--- src/rtl/shift_pkg.sv ---
// Shared encodings for the multicycle shift unit.
package shift_pkg;

    typedef enum logic [1:0] {
        MODE_SLL = 2'b00,
        MODE_SRL = 2'b01,
        MODE_SRA = 2'b10,
        MODE_ROR = 2'b11
    } mode_e;

    typedef enum logic [1:0] {
        SEL_SHAMT   = 2'b00,
        SEL_CONST   = 2'b01,
        SEL_REGB    = 2'b10,
        SEL_ILLEGAL = 2'b11
    } amt_sel_e;

    typedef enum logic [1:0] {
        ST_IDLE  = 2'b00,
        ST_SHIFT = 2'b01,
        ST_DONE  = 2'b10
    } state_e;

    localparam int SHAMT_LSB = 6;

endpackage

--- src/rtl/shift_amt_sel.sv ---
// Shift-amount source mux: shamt field, constant or register B.
module shift_amt_sel
    import shift_pkg::*;
#(
    parameter int DATA_W    = 32,
    parameter int AMT_W     = $clog2(DATA_W),
    parameter int CONST_AMT = 16
) (
    input  logic [1:0]        amt_sel,
    input  logic [15:0]       offset,
    input  logic [DATA_W-1:0] reg_b,
    output logic [AMT_W-1:0]  amt,
    output logic              illegal
);

    localparam int CONST_MOD = CONST_AMT % DATA_W;
    localparam logic [AMT_W-1:0] CAMT = CONST_MOD[AMT_W-1:0];

    // only a slice of each source feeds the mux
    logic unused_bits;
    assign unused_bits = ^{offset, reg_b};

    always_comb begin
        amt     = '0;
        illegal = 1'b0;
        unique case (amt_sel_e'(amt_sel))
            SEL_SHAMT: amt = offset[SHAMT_LSB +: AMT_W];
            SEL_CONST: amt = CAMT;
            SEL_REGB:  amt = reg_b[AMT_W-1:0];
            default:   illegal = 1'b1;
        endcase
    end

endmodule

--- src/rtl/shift_unit_seq.sv ---
// Iterative shifter: SHIFT_PER_CYCLE positions per cycle, start/busy/done.
module shift_unit_seq
    import shift_pkg::*;
#(
    parameter int DATA_W          = 32,
    parameter int AMT_W           = $clog2(DATA_W),
    parameter int CONST_AMT       = 16,
    parameter int SHIFT_PER_CYCLE = 1
) (
    input  logic              clk,
    input  logic              reset,
    input  logic              start,
    input  logic [1:0]        mode,
    input  logic [1:0]        amt_sel,
    input  logic [15:0]       offset,
    input  logic [DATA_W-1:0] reg_b,
    input  logic [DATA_W-1:0] data_in,
    output logic              busy,
    output logic              done,
    output logic              err,
    output logic [DATA_W-1:0] result,
    output logic [AMT_W-1:0]  amt_used
);

    localparam logic [AMT_W:0]   SPC_W = (AMT_W+1)'(SHIFT_PER_CYCLE);
    localparam logic [AMT_W-1:0] SPC_A = AMT_W'(SHIFT_PER_CYCLE);
    localparam logic [AMT_W:0]   DW    = (AMT_W+1)'(DATA_W);

    state_e            state;
    mode_e             mode_q;
    logic [DATA_W-1:0] work;
    logic [AMT_W-1:0]  rem;
    logic [AMT_W-1:0]  sel_amt;
    logic              illegal;
    logic              accept;
    logic [AMT_W-1:0]  k;
    logic [AMT_W-1:0]  rem_nxt;
    logic [AMT_W:0]    rsh;
    logic [DATA_W-1:0] nxt;

    shift_amt_sel #(
        .DATA_W    (DATA_W),
        .AMT_W     (AMT_W),
        .CONST_AMT (CONST_AMT)
    ) u_sel (
        .amt_sel (amt_sel),
        .offset  (offset),
        .reg_b   (reg_b),
        .amt     (sel_amt),
        .illegal (illegal)
    );

    assign accept = start && (state != ST_SHIFT);

    // k = min(rem, SHIFT_PER_CYCLE); rotate left-part uses DATA_W-k
    always_comb begin
        k = rem;
        if ({1'b0, rem} > SPC_W)
            k = SPC_A;
        rem_nxt = rem - k;
        rsh     = DW - {1'b0, k};
        nxt     = work;
        unique case (mode_q)
            MODE_SLL: nxt = work << k;
            MODE_SRL: nxt = work >> k;
            MODE_SRA: nxt = $signed(work) >>> k;
            MODE_ROR: nxt = (work >> k) | (work << rsh);
        endcase
    end

    always_ff @(posedge clk or negedge reset) begin
        if (!reset) begin
            state    <= ST_IDLE;
            mode_q   <= MODE_SLL;
            work     <= '0;
            rem      <= '0;
            result   <= '0;
            amt_used <= '0;
            busy     <= 1'b0;
            done     <= 1'b0;
            err      <= 1'b0;
        end else begin
            busy <= 1'b0;
            done <= 1'b0;
            err  <= 1'b0;
            if (accept && illegal) begin
                err   <= 1'b1;
                state <= ST_IDLE;
            end else if (accept) begin
                work     <= data_in;
                mode_q   <= mode_e'(mode);
                amt_used <= sel_amt;
                rem      <= sel_amt;
                if (sel_amt == '0) begin
                    state  <= ST_DONE;
                    done   <= 1'b1;
                    result <= data_in;
                end else begin
                    state <= ST_SHIFT;
                    busy  <= 1'b1;
                end
            end else if (state == ST_SHIFT) begin
                work <= nxt;
                rem  <= rem_nxt;
                if (rem_nxt == '0) begin
                    state  <= ST_DONE;
                    done   <= 1'b1;
                    result <= nxt;
                end else begin
                    busy <= 1'b1;
                end
            end else begin
                state <= ST_IDLE;
            end
        end
    end

endmodule

--- config.mk ---
export PLATFORM = asap7
export DESIGN_NAME = shift_unit_seq
export DESIGN_NICKNAME = d
export VERILOG_FILES = /design/src/rtl/shift_pkg.sv /design/src/rtl/shift_amt_sel.sv /design/src/rtl/shift_unit_seq.sv
export SDC_FILE = /design/constraint.sdc
export NUM_CORES = 1
export LEC_CHECK = 0
export ABC_CLOCK_PERIOD_IN_PS = 210
export BUFFER_PORTS_ARGS = -buffer_cell BUFx4_ASAP7_75t_R
export CORE_ASPECT_RATIO = 1.1
export CORE_MARGIN = 1.2
export CORE_UTILIZATION = 39
export CORNER = BC
export DETAILED_ROUTE_END_ITERATION = 8
export GPL_TIMING_DRIVEN = 0
export SKIP_CTS_REPAIR_TIMING = 1
export SLEW_MARGIN = 20
export SYNTH_ARGS = -nofsm -noshare
export SYNTH_HDL_FRONTEND = slang
export SYNTH_SLANG_ARGS = --single-unit
--- constraint.sdc ---
# times in ps, capacitances in fF
create_clock -name clk -period 210 [get_ports clk]
set_input_delay 31.5 -clock clk [delete_from_list [all_inputs] [get_ports clk]]
set_output_delay 31.5 -clock clk [all_outputs]
set_load 0.5 [all_outputs]
--- asap7_excerpts/config.mk ---
# Some lines of asap7/config.mk
# The design's config.mk overrides what is set with ?=.
export DONT_USE_CELLS          = *x1p*_ASAP7* *xp*_ASAP7*
export DONT_USE_CELLS          += SDF* ICG*
export PLACE_DENSITY ?= 0.60
export MIN_ROUTING_LAYER       ?= M2
export MIN_CLK_ROUTING_LAYER   ?= M4
export MAX_ROUTING_LAYER       ?= M7
--- asap7_excerpts/tech.lef ---
# Some lines of asap7/lef/asap7_tech_1x_201209.lef
LAYER M2
  TYPE ROUTING ;
  DIRECTION HORIZONTAL ;
  WIDTH 0.018 ;
  PITCH 0.045 0.036 ;
END M2
LAYER M3
  TYPE ROUTING ;
  DIRECTION VERTICAL ;
  PITCH 0.036 ;
  WIDTH 0.018 ;
END M3
LAYER M4
  TYPE ROUTING ;
  DIRECTION HORIZONTAL ;
  PITCH 0.048 ;
  WIDTH 0.024 ;
END M4
LAYER M5
  TYPE ROUTING ;
  DIRECTION VERTICAL ;
  PITCH 0.048 ;
  WIDTH 0.024 ;
END M5
LAYER M6
  TYPE ROUTING ;
  DIRECTION HORIZONTAL ;
  PITCH 0.064 ;
  WIDTH 0.032 ;
END M6
LAYER M7
  TYPE ROUTING ;
  DIRECTION VERTICAL ;
  PITCH 0.064 ;
  WIDTH 0.032 ;
  TYPE ROUTING ;
  DIRECTION VERTICAL ;
END M7
# Some lines of asap7/lef/asap7sc7p5t_28_R_1x_220121a.lef
SITE asap7sc7p5t
  CLASS CORE ;
  SIZE 0.054 BY 0.270 ;
END asap7sc7p5t
--- asap7_excerpts/setRC.tcl ---
# Some lines of asap7/setRC.tcl
# Resistance in kohm and capacitance in fF, per um of wire. Final timing uses extracted values instead.
set_layer_rc -layer M2 -resistance 4.62311E-02 -capacitance 1.84542E-01
set_layer_rc -layer M3 -resistance 3.63251E-02 -capacitance 1.53955E-01
set_layer_rc -layer M4 -resistance 2.03083E-02 -capacitance 1.89434E-01
set_layer_rc -layer M5 -resistance 1.93005E-02 -capacitance 1.71593E-01
set_layer_rc -layer M6 -resistance 1.18619E-02 -capacitance 1.76146E-01
set_layer_rc -layer M7 -resistance 1.25311E-02 -capacitance 1.47030E-01
set_wire_rc -signal -resistance 3.23151E-02 -capacitance 1.73323E-01
set_wire_rc -clock -resistance 5.13971E-02 -capacitance 1.44549E-01
--- asap7_excerpts/cells.lib ---
/* Excerpt of the cell library that the flow read, with its values unchanged. It holds, for a
   selection of cell families, the type with the most instances after synthesis (run 1). Some cells
   of the worst setup path after synthesis (run 1) are included. Some of that path's arcs have their
   delay table, with only the index points near the path's slews and loads. The other tables are
   samples, cut to their first index points. All files have the units and conditions of the first.
   Other cells, attributes and tables are omitted. */
/* asap7/lib/NLDM/asap7sc7p5t_AO_RVT_FF_nldm_211120.lib.gz */
library (asap7sc7p5t_AO_RVT_FF_nldm_211120) {
  delay_model : table_lookup;
  capacitive_load_unit (1,ff);
  leakage_power_unit : "1pW";
  time_unit : "1ps";
  voltage_unit : "1V";
  input_threshold_pct_fall : 50;
  input_threshold_pct_rise : 50;
  nom_temperature : 0;
  nom_voltage : 0.77;
  output_threshold_pct_fall : 50;
  output_threshold_pct_rise : 50;
  slew_lower_threshold_pct_fall : 10;
  slew_lower_threshold_pct_rise : 10;
  slew_upper_threshold_pct_fall : 90;
  slew_upper_threshold_pct_rise : 90;
  operating_conditions (PVT_0P77V_0C) {
    process : 1;
    temperature : 0;
    voltage : 0.77;
  }
  lu_table_template (delay_template_7x7_x1) {
    variable_1 : input_net_transition;
    variable_2 : total_output_net_capacitance;
  }
  power_lut_template (power_template_7x7_x1) {
    variable_1 : input_transition_time;
    variable_2 : total_output_net_capacitance;
  }
  cell (AO21x1_ASAP7_75t_R) {
    area : 0.08748;
    leakage_power () {
      value : 82.0151;
    }
    pin (Y) {
      direction : output;
      function : "(A1 * A2) + (B)";
      internal_power () {
        related_pin : "B";
        when : "(!A1 * !A2)";
        rise_power (power_template_7x7_x1) {
          index_1 ("5, 10, 20");
          index_2 ("0.72, 1.44");
          values ( \
            "0.124563, 0.130423", \
            "0.118582, 0.123404", \
            "0.11508, 0.119451" \
          );
        }
      }
    }
    pin (A1) {
      direction : input;
      capacitance : 0.620008;
    }
    pin (A2) {
      direction : input;
      capacitance : 0.634173;
    }
    pin (B) {
      direction : input;
      capacitance : 0.634463;
    }
  }
  cell (AO21x2_ASAP7_75t_R) {
    area : 0.10206;
    pin (Y) {
      direction : output;
      function : "(A1 * A2) + (B)";
      timing () {
        related_pin : "A1";
        timing_sense : positive_unate;
        timing_type : combinational;
        cell_rise (delay_template_7x7_x1) {
          index_1 ("10, 20, 40");
          index_2 ("1.44, 2.88, 5.76");
          values ( \
            "15.9073, 18.4379, 22.793", \
            "17.6515, 20.1772, 24.5338", \
            "20.2086, 22.7785, 27.224" \
          );
        }
      }
    }
    pin (A1) {
      direction : input;
      capacitance : 0.619635;
    }
    pin (A2) {
      direction : input;
      capacitance : 0.635558;
    }
    pin (B) {
      direction : input;
      capacitance : 0.635811;
    }
  }
}
/* asap7/lib/NLDM/asap7sc7p5t_INVBUF_RVT_FF_nldm_220122.lib.gz */
library (asap7sc7p5t_INVBUF_RVT_FF_nldm_211120) {
  lu_table_template (delay_template_7x7_x1) {
    variable_1 : input_net_transition;
    variable_2 : total_output_net_capacitance;
  }
  cell (BUFx6f_ASAP7_75t_R) {
    area : 0.1458;
    pin (Y) {
      direction : output;
      function : "A";
      timing () {
        related_pin : "A";
        timing_sense : positive_unate;
        timing_type : combinational;
        cell_rise (delay_template_7x7_x1) {
          index_1 ("20, 40, 80, 160");
          index_2 ("5.76, 11.52, 23.04");
          values ( \
            "17.0001, 19.9247, 25.3504", \
            "20.5212, 23.5191, 28.9429", \
            "25.1298, 28.2278, 33.6601", \
            "30.8306, 34.1025, 39.6278" \
          );
        }
      }
    }
    pin (A) {
      direction : input;
      capacitance : 1.33316;
    }
  }
  cell (INVx1_ASAP7_75t_R) {
    area : 0.04374;
    leakage_power () {
      value : 32.6162;
    }
    pin (Y) {
      direction : output;
      function : "!A";
    }
    pin (A) {
      direction : input;
      capacitance : 0.683716;
    }
  }
}
/* asap7/lib/NLDM/asap7sc7p5t_OA_RVT_FF_nldm_211120.lib.gz */
library (asap7sc7p5t_OA_RVT_FF_nldm_211120) {
  lu_table_template (delay_template_7x7_x1) {
    variable_1 : input_net_transition;
    variable_2 : total_output_net_capacitance;
  }
  cell (OAI21x1_ASAP7_75t_R) {
    area : 0.11664;
    pin (Y) {
      direction : output;
      function : "(!A1 * !A2) + (!B)";
      timing () {
        related_pin : "A2";
        timing_sense : negative_unate;
        timing_type : combinational;
        cell_rise (delay_template_7x7_x1) {
          index_1 ("5, 10");
          index_2 ("2.88, 5.76, 11.52, 23.04");
          values ( \
            "13.1941, 20.5259, 35.1274, 64.3086", \
            "14.4116, 21.754, 36.3768, 65.5727" \
          );
        }
      }
    }
    pin (A1) {
      direction : input;
      capacitance : 1.23921;
    }
    pin (A2) {
      direction : input;
      capacitance : 1.07892;
    }
    pin (B) {
      direction : input;
      capacitance : 1.37889;
    }
  }
}
/* asap7/lib/NLDM/asap7sc7p5t_SIMPLE_RVT_FF_nldm_211120.lib.gz */
library (asap7sc7p5t_SIMPLE_RVT_FF_nldm_250407) {
  lu_table_template (delay_template_7x7) {
    variable_1 : input_net_transition;
    variable_2 : total_output_net_capacitance;
  }
  cell (OR3x1_ASAP7_75t_R) {
    area : 0.08748;
    pin (Y) {
      direction : output;
      function : "(A) + (B) + (C)";
      timing () {
        related_pin : "A";
        timing_sense : positive_unate;
        timing_type : combinational;
        cell_fall (delay_template_7x7) {
          index_1 ("5, 10");
          index_2 ("0.72, 1.44");
          values ( \
            "17.9991, 20.5635", \
            "19.2306, 21.7854" \
          );
        }
      }
    }
    pin (A) {
      direction : input;
      capacitance : 0.653695;
    }
    pin (B) {
      direction : input;
      capacitance : 0.613187;
    }
    pin (C) {
      direction : input;
      capacitance : 0.646268;
    }
  }
}
/* asap7/lib/NLDM/asap7sc7p5t_SEQ_RVT_FF_nldm_220123.lib */
library (asap7sc7p5t_SEQ_RVT_FF_nldm_220123) {
  power_lut_template (passive_power_template_7x1) {
    variable_1 : input_transition_time;
  }
  cell (DFFASRHQNx1_ASAP7_75t_R) {
    area : 0.37908;
    leakage_power () {
      value : 190.671;
    }
    pin (QN) {
      direction : output;
      function : "IQN";
    }
    pin (CLK) {
      direction : input;
      capacitance : 0.503152;
      internal_power () {
        when : "(!D * !RESETN * !SETN * !QN)";
        rise_power (passive_power_template_7x1) {
          index_1 ("5, 10, 20");
          values ( \
            "0.3345, 0.32966, 0.324972" \
          );
        }
      }
    }
    pin (D) {
      direction : input;
      capacitance : 0.623429;
    }
    pin (RESETN) {
      direction : input;
      capacitance : 0.802909;
    }
    pin (SETN) {
      direction : input;
      capacitance : 1.16446;
    }
    ff (IQN,IQNN) {
      clear : "!SETN";
      clocked_on : "CLK";
      next_state : "!D";
      preset : "!RESETN";
    }
  }
}
* Word level (Yosys, flattened, before mapping) *
Cells that the tools add are included.

operators by class
  $add $sub $neg = 2
  $lt $le $gt $ge = 1
  eq/ne operators = 9
  shifts and indexed selects = 4
  mux-type cells = 28
  bitwise gates (word level) = 2
  reductions and logical operators = 12

operators with widths
  operator                                                                count
  32-bit 2-to-1 mux                                                       6
  32-bit case mux with 4 select lines                                     1
  32-bit bitwise OR                                                       1
  32-bit by 5-bit << shifter with 32-bit output                           1
  32-bit by 6-bit << shifter with 32-bit output                           1
  32-bit by 5-bit right shift with 32-bit output                          1
  32-bit by 5-bit >>> shifter with 32-bit output                          1
  5-bit 2-to-1 mux                                                        3
  5-bit case mux with 3 select lines                                      1
  1-bit 2-to-1 mux                                                        12
  5-bit logical NOT                                                       2
  2-bit 2-to-1 mux                                                        5
  2-bit by 1-bit equality test with 1-bit output (second input constant)  3
  2-bit equality test (second input constant)                             3
  6-bit by 5-bit subtractor with 6-bit output (first input constant)      1
  5-bit by 1-bit > comparator with 1-bit output (second input constant)   1
  5-bit subtractor                                                        1
  2-bit logical NOT                                                       2
  2-bit by 1-bit != test with 1-bit output (second input constant)        2
  4-bit by 3-bit != test with 1-bit output (second input constant)        1
  2-bit AND reduction                                                     2
  4-bit AND reduction                                                     1
  2-bit nonzero test                                                      2
  3-bit OR reduction                                                      1
  other kinds (2)                                                         3

word-level totals
  bits in registers = 81
  bits of input ports = 87
  output and inout bits = 40

* Depth between registers and ports, before layout *
Gate-level depths: netlist (run 1).

  depth after elaboration = 9
  mapped depth = 8

* By module *
Synthesis (run 1) repeated with hierarchy kept, for this count alone.

second synthesis, totals
  cell total of the unflattened synthesis = 558
  area total of the unflattened synthesis = 82.202 um^2

by module, submodules not included
  module          times used  cells an instance  area an instance (um^2)
  shift_unit_seq  1           535                79.913
  shift_amt_sel   1           23                 2.289

* Worst setup path after synthesis (run 1) *
OpenSTA, ideal clock, no wires.

  path type = input-to-reg
  start point = input amt_sel[1]
  end point = register result[13]
  setup time = 14.6 ps
  arrival time = 184.5 ps
  required time = 195.4 ps
  slack = 10.9 ps
  stages = 8
  cell sequence = BUFx6f OR3x1 OA211x2 AO221x1 BUFx6f OAI21x1 BUFx6f AO21x2

on the way
  cells in the longest elaborated chain, start to end = 6

ends and longest elaborated chain
  what                                                                        RTL line               text
  start, declared                                                             shift_unit_seq.sv:14   input logic [1:0] amt_sel,
  branches (longest 5 deep; another with 5-bit case mux with 3 select lines)  -
  4-bit AND reduction (no source line) *                                      -
  end signal, assigned                                                        shift_unit_seq.sv:97   result <= data_in;
  end signal, assigned                                                        shift_unit_seq.sv:108  result <= nxt;
  end, declared                                                               shift_unit_seq.sv:21   output logic [DATA_W-1:0] result,

Mark *: on every way between the ends.
A chain may end at the register's enable or synchronous reset.

* Worst setup path after layout (run 1) *
  start point = register rem[1]
  end point = register work[6]

on the way
  cells in the longest elaborated chain, start to end = 8

ends and longest elaborated chain
  what                                           RTL line               text
  start, declared                                shift_unit_seq.sv:32   logic [AMT_W-1:0] rem;
  start signal, assigned                         shift_unit_seq.sv:93   rem <= sel_amt;
  start signal, assigned                         shift_unit_seq.sv:104  rem <= rem_nxt;
  5-bit by 1-bit > comparator with 1-bit output  shift_unit_seq.sv:58   if ({1'b0, rem} > SPC_W)
  5-bit 2-to-1 mux *                             shift_unit_seq.sv:58
  6-bit by 5-bit subtractor with 6-bit output    shift_unit_seq.sv:61   rsh = DW - {1'b0, k};
  32-bit by 6-bit << shifter with 32-bit output  shift_unit_seq.sv:67   MODE_ROR: nxt = (work >> k) | (work << rsh);
  32-bit bitwise OR                              shift_unit_seq.sv:67
  32-bit case mux with 4 select lines *          shift_unit_seq.sv:63   unique case (mode_q)
  32-bit 2-to-1 mux *                            shift_unit_seq.sv:102  end else if (state == ST_SHIFT) begin
  32-bit 2-to-1 mux *                            shift_unit_seq.sv:89   end else if (accept) begin
  end signal, assigned                           shift_unit_seq.sv:90   work <= data_in;
  end signal, assigned                           shift_unit_seq.sv:103  work <= nxt;
  end, declared                                  shift_unit_seq.sv:31   logic [DATA_W-1:0] work;

Mark *: on every way between the ends. The rest lies on a longest branch, timed or not. The select of a mux whose other input is x is not followed.

* The excerpt's cells in the synthesized netlist (run 1) *
instances and area
  library cell      count  area of all instances (um^2)
  DFFASRHQNx1       81     30.705
  INVx1             79     3.455
  AO21x1            70     6.124
  AO21x2            11     1.123
  OR3x1             9      0.787
  OAI21x1           6      0.700
  BUFx6f            5      0.729
  other types (19)  284    29.422
  all cells         545    73.046

* Cell delays on the worst setup path before layout (run 1) *
OpenSTA, ideal clock, no wires.

start of the path
  path type = input-to-reg
  input arrival = 31.5 ps

arcs
  library cell  arc      edges         input transition (ps)  fanout  load (fF)  arc delay (ps)  arrival at the output (ps)
  BUFx6f        A to Y   fall to fall  0.0                    9       7.53       12.4            43.9
  OR3x1         A to Y   fall to fall  9.8                    1       0.43       18.1            62.1
  OA211x2       B to Y   fall to fall  7.1                    1       0.53       24.4            86.5
  AO221x1       C to Y   fall to fall  9.0                    1       1.33       24.0            110.6
  BUFx6f        A to Y   fall to fall  11.8                   9       7.20       16.2            126.8
  OAI21x1       A2 to Y  fall to rise  9.6                    6       5.86       21.9            148.7
  BUFx6f        A to Y   rise to rise  40.1                   10      6.80       21.1            169.8
  AO21x2        A1 to Y  rise to rise  11.2                   1       0.62       14.7            184.5

at the end point
  arrival time = 184.5 ps
  required time = 195.4 ps
  slack = 10.9 ps

==> results of run 1 <==
[how the worst min path moves through the flow]
stage | to | slack [ps] | startpoint
floorplan | amt_used[0] | 15 | reset
global placement | amt_used[1] | 38 | amt_used[1]
detailed placement | amt_used[0] | 38 | amt_used[0]
CTS | mode_q[1] | -1 | mode[1]
global route | result[28] | 3 | reset
finish | result[28] | -1 | reset
[sequential cells by signal, indices dropped and copies added, names as in the netlist]
signal and count:
amt_used 5, busy 1, done 1, err 1, mode_q 2, rem 5, result 32, state 2
work 32
[layout by cell type, fill, tap and decap left out, types with 2 or more instances in the layout]
master	instances
OR2x2	4
NAND2x1	9
OA21x2	5
INVx2	2
BUFx4f	3
INVx3	2
BUFx6f	6
AOI21x1	36
OAI21x1	6
BUFx3	7
AO221x1	32
DFFASRHQNx1	81
BUFx8	3
NAND2x2	2
TIEHIx1	81
OR3x1	9
AO21x1	69
BUFx4	96
AND2x2	6
BUFx2	42
AND3x1	37
AO21x2	12
OA211x2	66
NOR2x1	35
INVx1	78
[critical path, stage by stage (launching register included)]
cell	delay, ps
DFFASRHQNx1	50
AND4x2	39
NAND2x1	17
BUFx2	26
OA211x2	27
AOI21x1	11
AO21x1	16
[stage by stage]
| step | instances | total power [mW] | hold slack (ps) | utilization |
|---|---|---|---|---|
| 6_report | 839 | 4.483 | -1.262 | 0.5003 |
| 2_1_floorplan | 625 | 3.491 | 14.60 | - |
| 5_1_grt | 839 | 4.658 | 2.963 | 0.5003 |
| 3_3_place_gp | 816 | 4.045 | 38.15 | 0.4861 |
| 4_1_cts | 831 | 4.443 | -1.357 | 0.4953 |
| 3_5_place_dp | 816 | 4.066 | 38.38 | 0.4861 |
[power breakdown]
part	switching [mW]	internal, mW	leakage [nW]
clock	0.200	0.177	1.28
sequential	0.233	1.03	9.38
combinational	1.29	1.55	31.1
total	1.72	2.76	41.8
[cell type report]
class	count	area (um2)	area share
Buffer	49	4.112	0.04516
Timing Repair Buffer	95	9.594	0.1054
Tap cell	104	3.033	0.03331
Clock buffer	13	1.516	0.01666
Tie cell	81	3.543	0.03892
Inverter	80	3.528	0.03876
Sequential cell	81	30.71	0.3373
Clock inverter	2	0.1458	0.001602
Multi-Input combinational cell	334	34.86	0.3829
[cells by family (layout without fill, tap and decap cells)]
family,count (synthesis),count (layout)
AOI/OAI and AO/OA,227,227
buffers and inverters,129,239
DFF,81,81
other,1,81
and+or+nand+nor,107,107
[layer usage]
layer	routed length, um	share of wire	GRT usage
M2	702	0.39	0.1932
M5	52	0.029	0.02449
M4	155	0.086	0.01957
M6	0	0	0
M7	0	0	0
M3	894	0.50	0.1704
==> impl_metrics.yaml, run 1 <==
run_status:
  status: "finished, violations left"
  failed_checks: "negative hold slack"
logic_synthesis:
  syn_area_um2: 73.05
  synthFlopType: "DFFASRHQNx1"
  synth_common_cells: "81 x DFFASRHQNx1, 79 x INVx1, 70 x AO21x1"
  avgSynthCellArea_um2: 0.1340
  ys_types: 26
  synthAdderAreaFrac: 0
  yosysMostFrequentCell: "DFFASRHQNx1"
  synthTopCellsByArea: "DFFASRHQNx1 42%, OA211x2 11%, AO21x1 8.4%"
  ys_seq_elements: 81
  yosysTopAreaCellShare: 0.4204
  yosysWarnings: 1
  synth-xor-area-share: 0
  synth_comb_area_leader: "compound AO/OA/AOI/OAI gates"
  synth_top_cell_by_area: "DFFASRHQNx1"
  syn_inst: 545
  synth_compound_area_frac: 0.3445
  ys_seq_area_frac: 0.4204
  async_reset_ff_frac: 1.000
  synthSimpleGateAreaFrac: 0.1307
placed_design:
  gp_congestion: 0.5503
  dp_slack_ps: -13.56
  port_buffers: 87
  hpwlAfterDp_mm: 1.280
  postPlaceCellArea_um2: 88.46
worst_setup_path:
  reg2reg_to: "work[6]"
  crit_start: "rem[1]"
  end_kind: "flip-flop"
  start_kind: "flip-flop"
  path_max_fanout: 10
  cp.required_ps: 245
  regToRegSetupSlack_ps: 5
  r2r_start: "rem[1]"
  critPathArrivalTime_ps: 239
  reg2regPathDepth: 6
  crit_type: "flip-flop to flip-flop"
  crit_end: "work[6]"
clock_tree:
  cts_sinks: 81
  clk_root_buffer_cell: "BUFx4"
  cts-buffers-inserted: 9
  path_clk_slew_ps: 20
  clockBufferDepth: 2
  cts_tree: "done"
  htreeDepth: 3
  insertion_delay_ps: 48
die:
  die_w_um: 15.45
  start_util: 0.4014
  core_um2: 182.0
  dieArea_um2: 258.8
  die_h_um: 16.75
  rows: 52
  pin_count: 127
global_routing:
  grt-ovfl-total: 0
  grt_pass1_vias: 5484
  grt_pass1_wl_mm: 2.819
  grt_usage: 0.08375
  grt_max_degree: 82
sta:
  fin_skew_ps: 3.458
  worst_pin_slew_ps: 189.2
  final_max_slew_viol_count: 0
  hold_ws_ps: -1.262
  hold_violations: 1
  setup_tns_ps: 0
  setup_violations: 0
  rsz0062_at_grt: "no"
  min_period_ps: 204.6
  fmax_ghz: 4.887
  layout_setup_ws_ps: 5.375
  slew-limit-headroom: 0.4088
  timing.final.crit_share: 0.9744
cells_and_area:
  layout.nets: 818
  fillers: 1044
  design_area_um2: 91.04
  area_growth_pct: 24.63
  drive_gt1_frac: 0.3510
  diodes: 0
hold_path:
  worstHoldPathType: "input port to asynchronous set/reset pin"
routing:
  vias_per_cell: 7.075
  drt_iter0_markers: 198
  vias: 5936
  drt_first_pass_iters: 4
  drc: 0
  avgRoutedWirePerCell_um: 2.150
  final_antenna_net_count: 0
  wl_mm: 1.804
job:
  drv_cap: 0
power:
  powerDensity_mw_per_mm2: 49240
  p_leak_nw: 41.79
  peakVddDrop_mv: 8.382
Note: power is estimated with default switching activity, not from simulation.
==> run 2, diff against run 1 <==
--- a/config.mk
+++ b/config.mk
@@ -6,12 +6,12 @@
 export NUM_CORES = 1
 export LEC_CHECK = 0
 export ABC_CLOCK_PERIOD_IN_PS = 210
-export BUFFER_PORTS_ARGS = -buffer_cell BUFx4_ASAP7_75t_R
 export CORE_ASPECT_RATIO = 1.1
 export CORE_MARGIN = 1.2
 export CORE_UTILIZATION = 39
 export CORNER = BC
 export DETAILED_ROUTE_END_ITERATION = 8
+export DONT_BUFFER_PORTS = 1
 export GPL_TIMING_DRIVEN = 0
 export SKIP_CTS_REPAIR_TIMING = 1
 export SLEW_MARGIN = 20
==> run 2 against run 1 <==
  * The flow finishes with violations (negative setup slack)
  * Via count down 1.5%
  * Die area unchanged
  * Sequential cell count unchanged
  * Worst setup slack worse by 7.7 ps
  * Cell count down 6.0%
  * Hold slack better by 4.6 ps
  * Clock-buffer cell count up 1
  * Register-to-register slack worse by 8 ps
  * Critical path type unchanged
  * Critical endpoint is now result[31]
  * Largest cell class unchanged
==> impl_metrics.yaml, run 2 (synthesized netlist as in run 1, its figures left out) <==
run_status:
  status: "finished, violations left"
  failed_checks: "negative setup slack"
sta:
  final_max_slew_viol_count: 0
  fin_skew_ps: 3.230
  slew-limit-headroom: 0.6958
  worst_pin_slew_ps: 97.34
  hold_violations: 0
  rsz0062_at_grt: "yes"
  fmax_ghz: 4.710
  timing.final.crit_share: 1.011
  min_period_ps: 212.3
  setup_violations: 1
  layout_setup_ws_ps: -2.335
worst_setup_path:
  reg2regPathDepth: 5
  path_max_fanout: 10
  r2r_start: "rem[1]"
  slowest_delay_ps: 57
  path_depth: 5
  path_delay_family: "simple AND/OR/NAND/NOR gates"
  crit_buf_inv: 1
  cp.required_ps: 245
  crit_start: "rem[1]"
  crit_type: "flip-flop to flip-flop"
  cpMaxStageDelayCell: "DFFASRHQNx1"
  critPathArrivalTime_ps: 247
  crit_end: "result[31]"
  reg2reg_to: "result[31]"
  start_kind: "flip-flop"
  end_kind: "flip-flop"
  path_cells: "AND4x2 -> NAND2x1 -> BUFx2 -> OA211x2 -> AOI21x1"
  regToRegSetupSlack_ps: -2
power:
  powerDensity_mw_per_mm2: 50600
  peakVddDrop_mv: 8.689
  p_leak_nw: 37.32
  finalPower_mw: 4.315
routing:
  drc: 0
  vias_per_cell: 7.412
  wl_mm: 1.813
  drt_iter0_markers: 177
  final_antenna_net_count: 0
  wl_m3_um: 886
  drt_first_pass_iters: 4
  wl_m2_um: 684
  routed-wl-m4_um: 184
  vias: 5848
  avgRoutedWirePerCell_um: 2.298
cells_and_area:
  drive_gt1_frac: 0.3007
  fin_cells: 789
  reg_top3: "result: 32 flops, work: 32 flops"
  utilization: 0.4687
  layout_common_cells: "81 x DFFASRHQNx1, 81 x TIEHIx1, 79 x INVx1, 75 x BUFx2, 70 x AO21x1"
  design_area_um2: 85.28
  layout.nets: 767
  diodes: 0
  fillers: 986
  area_growth_pct: 16.75
placed_design:
  dp_cells: 729
  postPlaceCellArea_um2: 79.58
  dp_slack_ps: -4.425
  port_buffers: 0
  gp_congestion: 0.5480
  hpwlAfterDp_mm: 1.269
clock_tree:
  cts_sinks: 81
  path_clk_slew_ps: 19
  clk_root_buffer_cell: "BUFx4"
  htreeDepth: 3
  cts-buffers-inserted: 9
  clockBufferDepth: 2
  cts_tree: "done"
  insertion_delay_ps: 48
die:
  start_util: 0.4014
  die_h_um: 16.75
  core_um2: 182.0
  rows: 52
  dieArea_um2: 258.8
  pin_count: 127
  die_w_um: 15.45
global_routing:
  grt-ovfl-total: 0
  grt_pass1_wl_mm: 2.754
  grt_usage: 0.08289
  grt_pass1_vias: 5050
  grt_max_degree: 82
hold_path:
  worstHoldPathType: "input port to flip-flop"
  hold_path_depth: 3
job:
  drv_cap: 0
run 2: cell types whose count changed in the layout (fill, tap and decap cells not counted), moves of 2 or more:
cell / before / now
BUFx12: 0 / 4
BUFx3: 7 / 9
BUFx4: 96 / 9
BUFx2: 42 / 75
run 2: how the worst min path moves through the flow:
stage | startpoint | to
after global placement | reset | result[14]
after floorplan | reset | amt_used[0]
after detailed placement | reset | rem[0]
final | amt_sel[0] | amt_used[1]
after global routing | mode[0] | mode_q[0]
after CTS | reset | result[27]
run 2: cell type report:
cell class                      count  area [um2]  share of cell area
Timing Repair Buffer               44       3.353             0.03932
Buffer                             49       4.155             0.04873
Clock inverter                      2      0.1604            0.001881
Tie cell                           81       3.543             0.04155
Sequential cell                    81       30.71              0.3601
Tap cell                          104       3.033             0.03556
Clock buffer                       14       2.027             0.02376
Inverter                           80       3.514             0.04120
Multi-Input combinational cell    334       34.79              0.4079
run 2: layer usage:
metal | GRT usage | part of all wire | vias up
M1 | - | - | 2109
M2 | 0.1853 | 0.38 | 3297
M3 | 0.1634 | 0.49 | 378
M4 | 0.03182 | 0.10 | 62
M5 | 0.02512 | 0.030 | 2
M6 | 0 | 0.0017 | 0
M7 | 0 | 0 | -
run 2: stage by stage:
step	TNS, ps	hold WS, ps
after global placement	-61.92	22.51
after detailed placement	-113.0	22.47
after CTS	-293.2	-36.48
after global routing	-29.24	0.9342
after floorplan	0	14.60
final	-2.335	3.312
run 2: worst reg2reg max path: stages (launching register included):
cell and delay, ps:
DFFASRHQNx1 57, AND4x2 42, NAND2x1 26, BUFx2 30
OA211x2 34, AOI21x1 10
run 2: where the power goes:
group | internal (mW) | total (mW) | leakage, nW | switching (mW)
registers | 1.03 | 1.27 | 9.38 | 0.234
clock network | 0.257 | 0.467 | 1.86 | 0.211
logic | 1.32 | 2.58 | 26.1 | 1.26
total | 2.62 | 4.32 | 37.3 | 1.70
==> run 3, diff against run 2 <==
--- a/config.mk
+++ b/config.mk
@@ -7,7 +7,6 @@
 export LEC_CHECK = 0
 export ABC_CLOCK_PERIOD_IN_PS = 210
 export CORE_ASPECT_RATIO = 1.1
-export CORE_MARGIN = 1.2
 export CORE_UTILIZATION = 39
 export CORNER = BC
 export DETAILED_ROUTE_END_ITERATION = 8
==> run 3 against run 2 <==
  * The run still ends with negative setup slack unresolved
  * Sequential power about the same
  * Maximum frequency is 0.68% higher
  * Sequential cell count stayed put
  * First-iteration DRC count is 3.4% lower
  * Worst setup slack improved by 1.4 ps
  * Routed wire length decreased by 1.4%
  * Clock-buffer cell count increased by 1
==> impl_metrics.yaml, run 3 (synthesized netlist as in run 1, its figures left out) <==
run_status:
  status: "finished, violations left"
  failed_checks: "negative setup slack"
cells_and_area:
  fin_cells: 787
  utilization: 0.4638
  diodes: 0
  reg_top3: "result: 32 flops, work: 32 flops"
  drive_gt1_frac: 0.2972
  layout.nets: 765
  area_growth_pct: 16.01
  layout_common_cells: "81 x DFFASRHQNx1, 81 x TIEHIx1, 80 x BUFx2, 79 x INVx1, 70 x AO21x1"
die:
  core_um2: 182.7
  dieArea_um2: 246.1
  die_w_um: 15.05
  die_h_um: 16.35
  pin_count: 127
  rows: 52
  start_util: 0.3998
clock_tree:
  path_clk_slew_ps: 18
  cts-buffers-inserted: 9
  insertion_delay_ps: 49
  clk_root_buffer_cell: "BUFx4"
  cts_tree: "done"
  cts_sinks: 81
  clockBufferDepth: 2
  htreeDepth: 3
worst_setup_path:
  crit_type: "flip-flop to flip-flop"
  cp.required_ps: 245
  critPathArrivalTime_ps: 245
  start_kind: "flip-flop"
  end_kind: "flip-flop"
  path_max_fanout: 10
sta:
  fin_skew_ps: 3.036
  hold_violations: 0
  rsz0062_at_grt: "yes"
  layout_setup_ws_ps: -0.8995
  worst_pin_slew_ps: 135.9
  final_max_slew_viol_count: 0
  fmax_ghz: 4.742
  min_period_ps: 210.9
  timing.final.crit_share: 1.004
  setup_violations: 5
  setup_tns_ps: -2.118
  slew-limit-headroom: 0.5753
routing:
  avgRoutedWirePerCell_um: 2.272
  drt_iter0_markers: 171
  drt_first_pass_iters: 4
  wl_mm: 1.788
  vias: 5825
  final_antenna_net_count: 0
  vias_per_cell: 7.402
  drc: 0
global_routing:
  grt_pass1_wl_mm: 2.708
  grt_max_degree: 82
  grt_pass1_vias: 5118
  grt_usage: 0.08763
  grt-ovfl-total: 0
placed_design:
  port_buffers: 0
  gp_congestion: 0.5499
  hpwlAfterDp_mm: 1.249
  dp_cells: 729
  dp_slack_ps: -4.347
power:
  p_leak_nw: 36.66
  peakVddDrop_mv: 8.147
  powerDensity_mw_per_mm2: 50000
job:
  drv_cap: 0
hold_path:
  worstHoldPathType: "input port to flip-flop"
==> run 3: cell count changes in the layout (fill, tap and decap cells not counted), sizes merged <==
cell  change
INV       -1
BUF       -1
==> run 3: worst paths after layout <==
kind,startpoint,slack [ps],endpoint,cells past startpoint
setup / recovery,state[0],-0.9,result[24],7
hold / removal,amt_sel[1],0.7,err,3
setup reg to reg,state[0],-0.9,result[24],7
hold reg to reg,amt_used[1],39,amt_used[1],1
max in group asynchronous,reset,166,result[24],3
min in group asynchronous,reset,2,rem[1],2
==> run 3: final cells by class <==
class                           instances  area (um2)
Timing Repair Buffer                   42       3.178
Tie cell                               81       3.543
Clock buffer                           15       1.866
Buffer                                 49       4.097
Multi-Input combinational cell        334       34.73
Inverter                               80       3.514
Sequential cell                        81       30.71
Clock inverter                          1     0.07290
Fill cell                            1010       97.98
Tap cell                              104       3.033
==> run 3: per-layer routing <==
| layer | track usage | wire length, um |
|---|---|---|
| M2 | 0.2007 | 703 |
| M3 | 0.1737 | 863 |
| M4 | 0.03097 | 173 |
| M5 | 0.02366 | 48 |
| M6 | 0 | 0 |
| M7 | 0 | 0 |
==> run 3: worst max-delay path, stage by stage, from the launching register on <==
cell         delay (ps)
DFFASRHQNx1          41
INVx1                15
AND2x2               26
OR2x2                18
BUFx2                23
OAI21x1              29
BUFx6f               23
AO21x2               16
==> run 3: metrics by stage <==
step / instance area, um2 / total power, mW / hold slack (ps)
3_3_place_gp: 79.58 / 3.759 / 20.36
5_1_grt: 84.74 / 4.390 / 0.6280
6_report: 84.74 / 4.237 / 0.6781
3_5_place_dp: 79.58 / 3.782 / 17.20
4_1_cts: 81.52 / 4.196 / -37.42
2_1_floorplan: 76.55 / 3.491 / 14.60
==> run 3: where the power goes <==
group | internal [mW] | switching, mW | total (mW) | leakage (nW)
combinational | 1.31 | 1.25 | 2.55 | 25.7
clock | 0.217 | 0.201 | 0.418 | 1.54
sequential | 1.03 | 0.231 | 1.27 | 9.38
total | 2.56 | 1.68 | 4.24 | 36.7
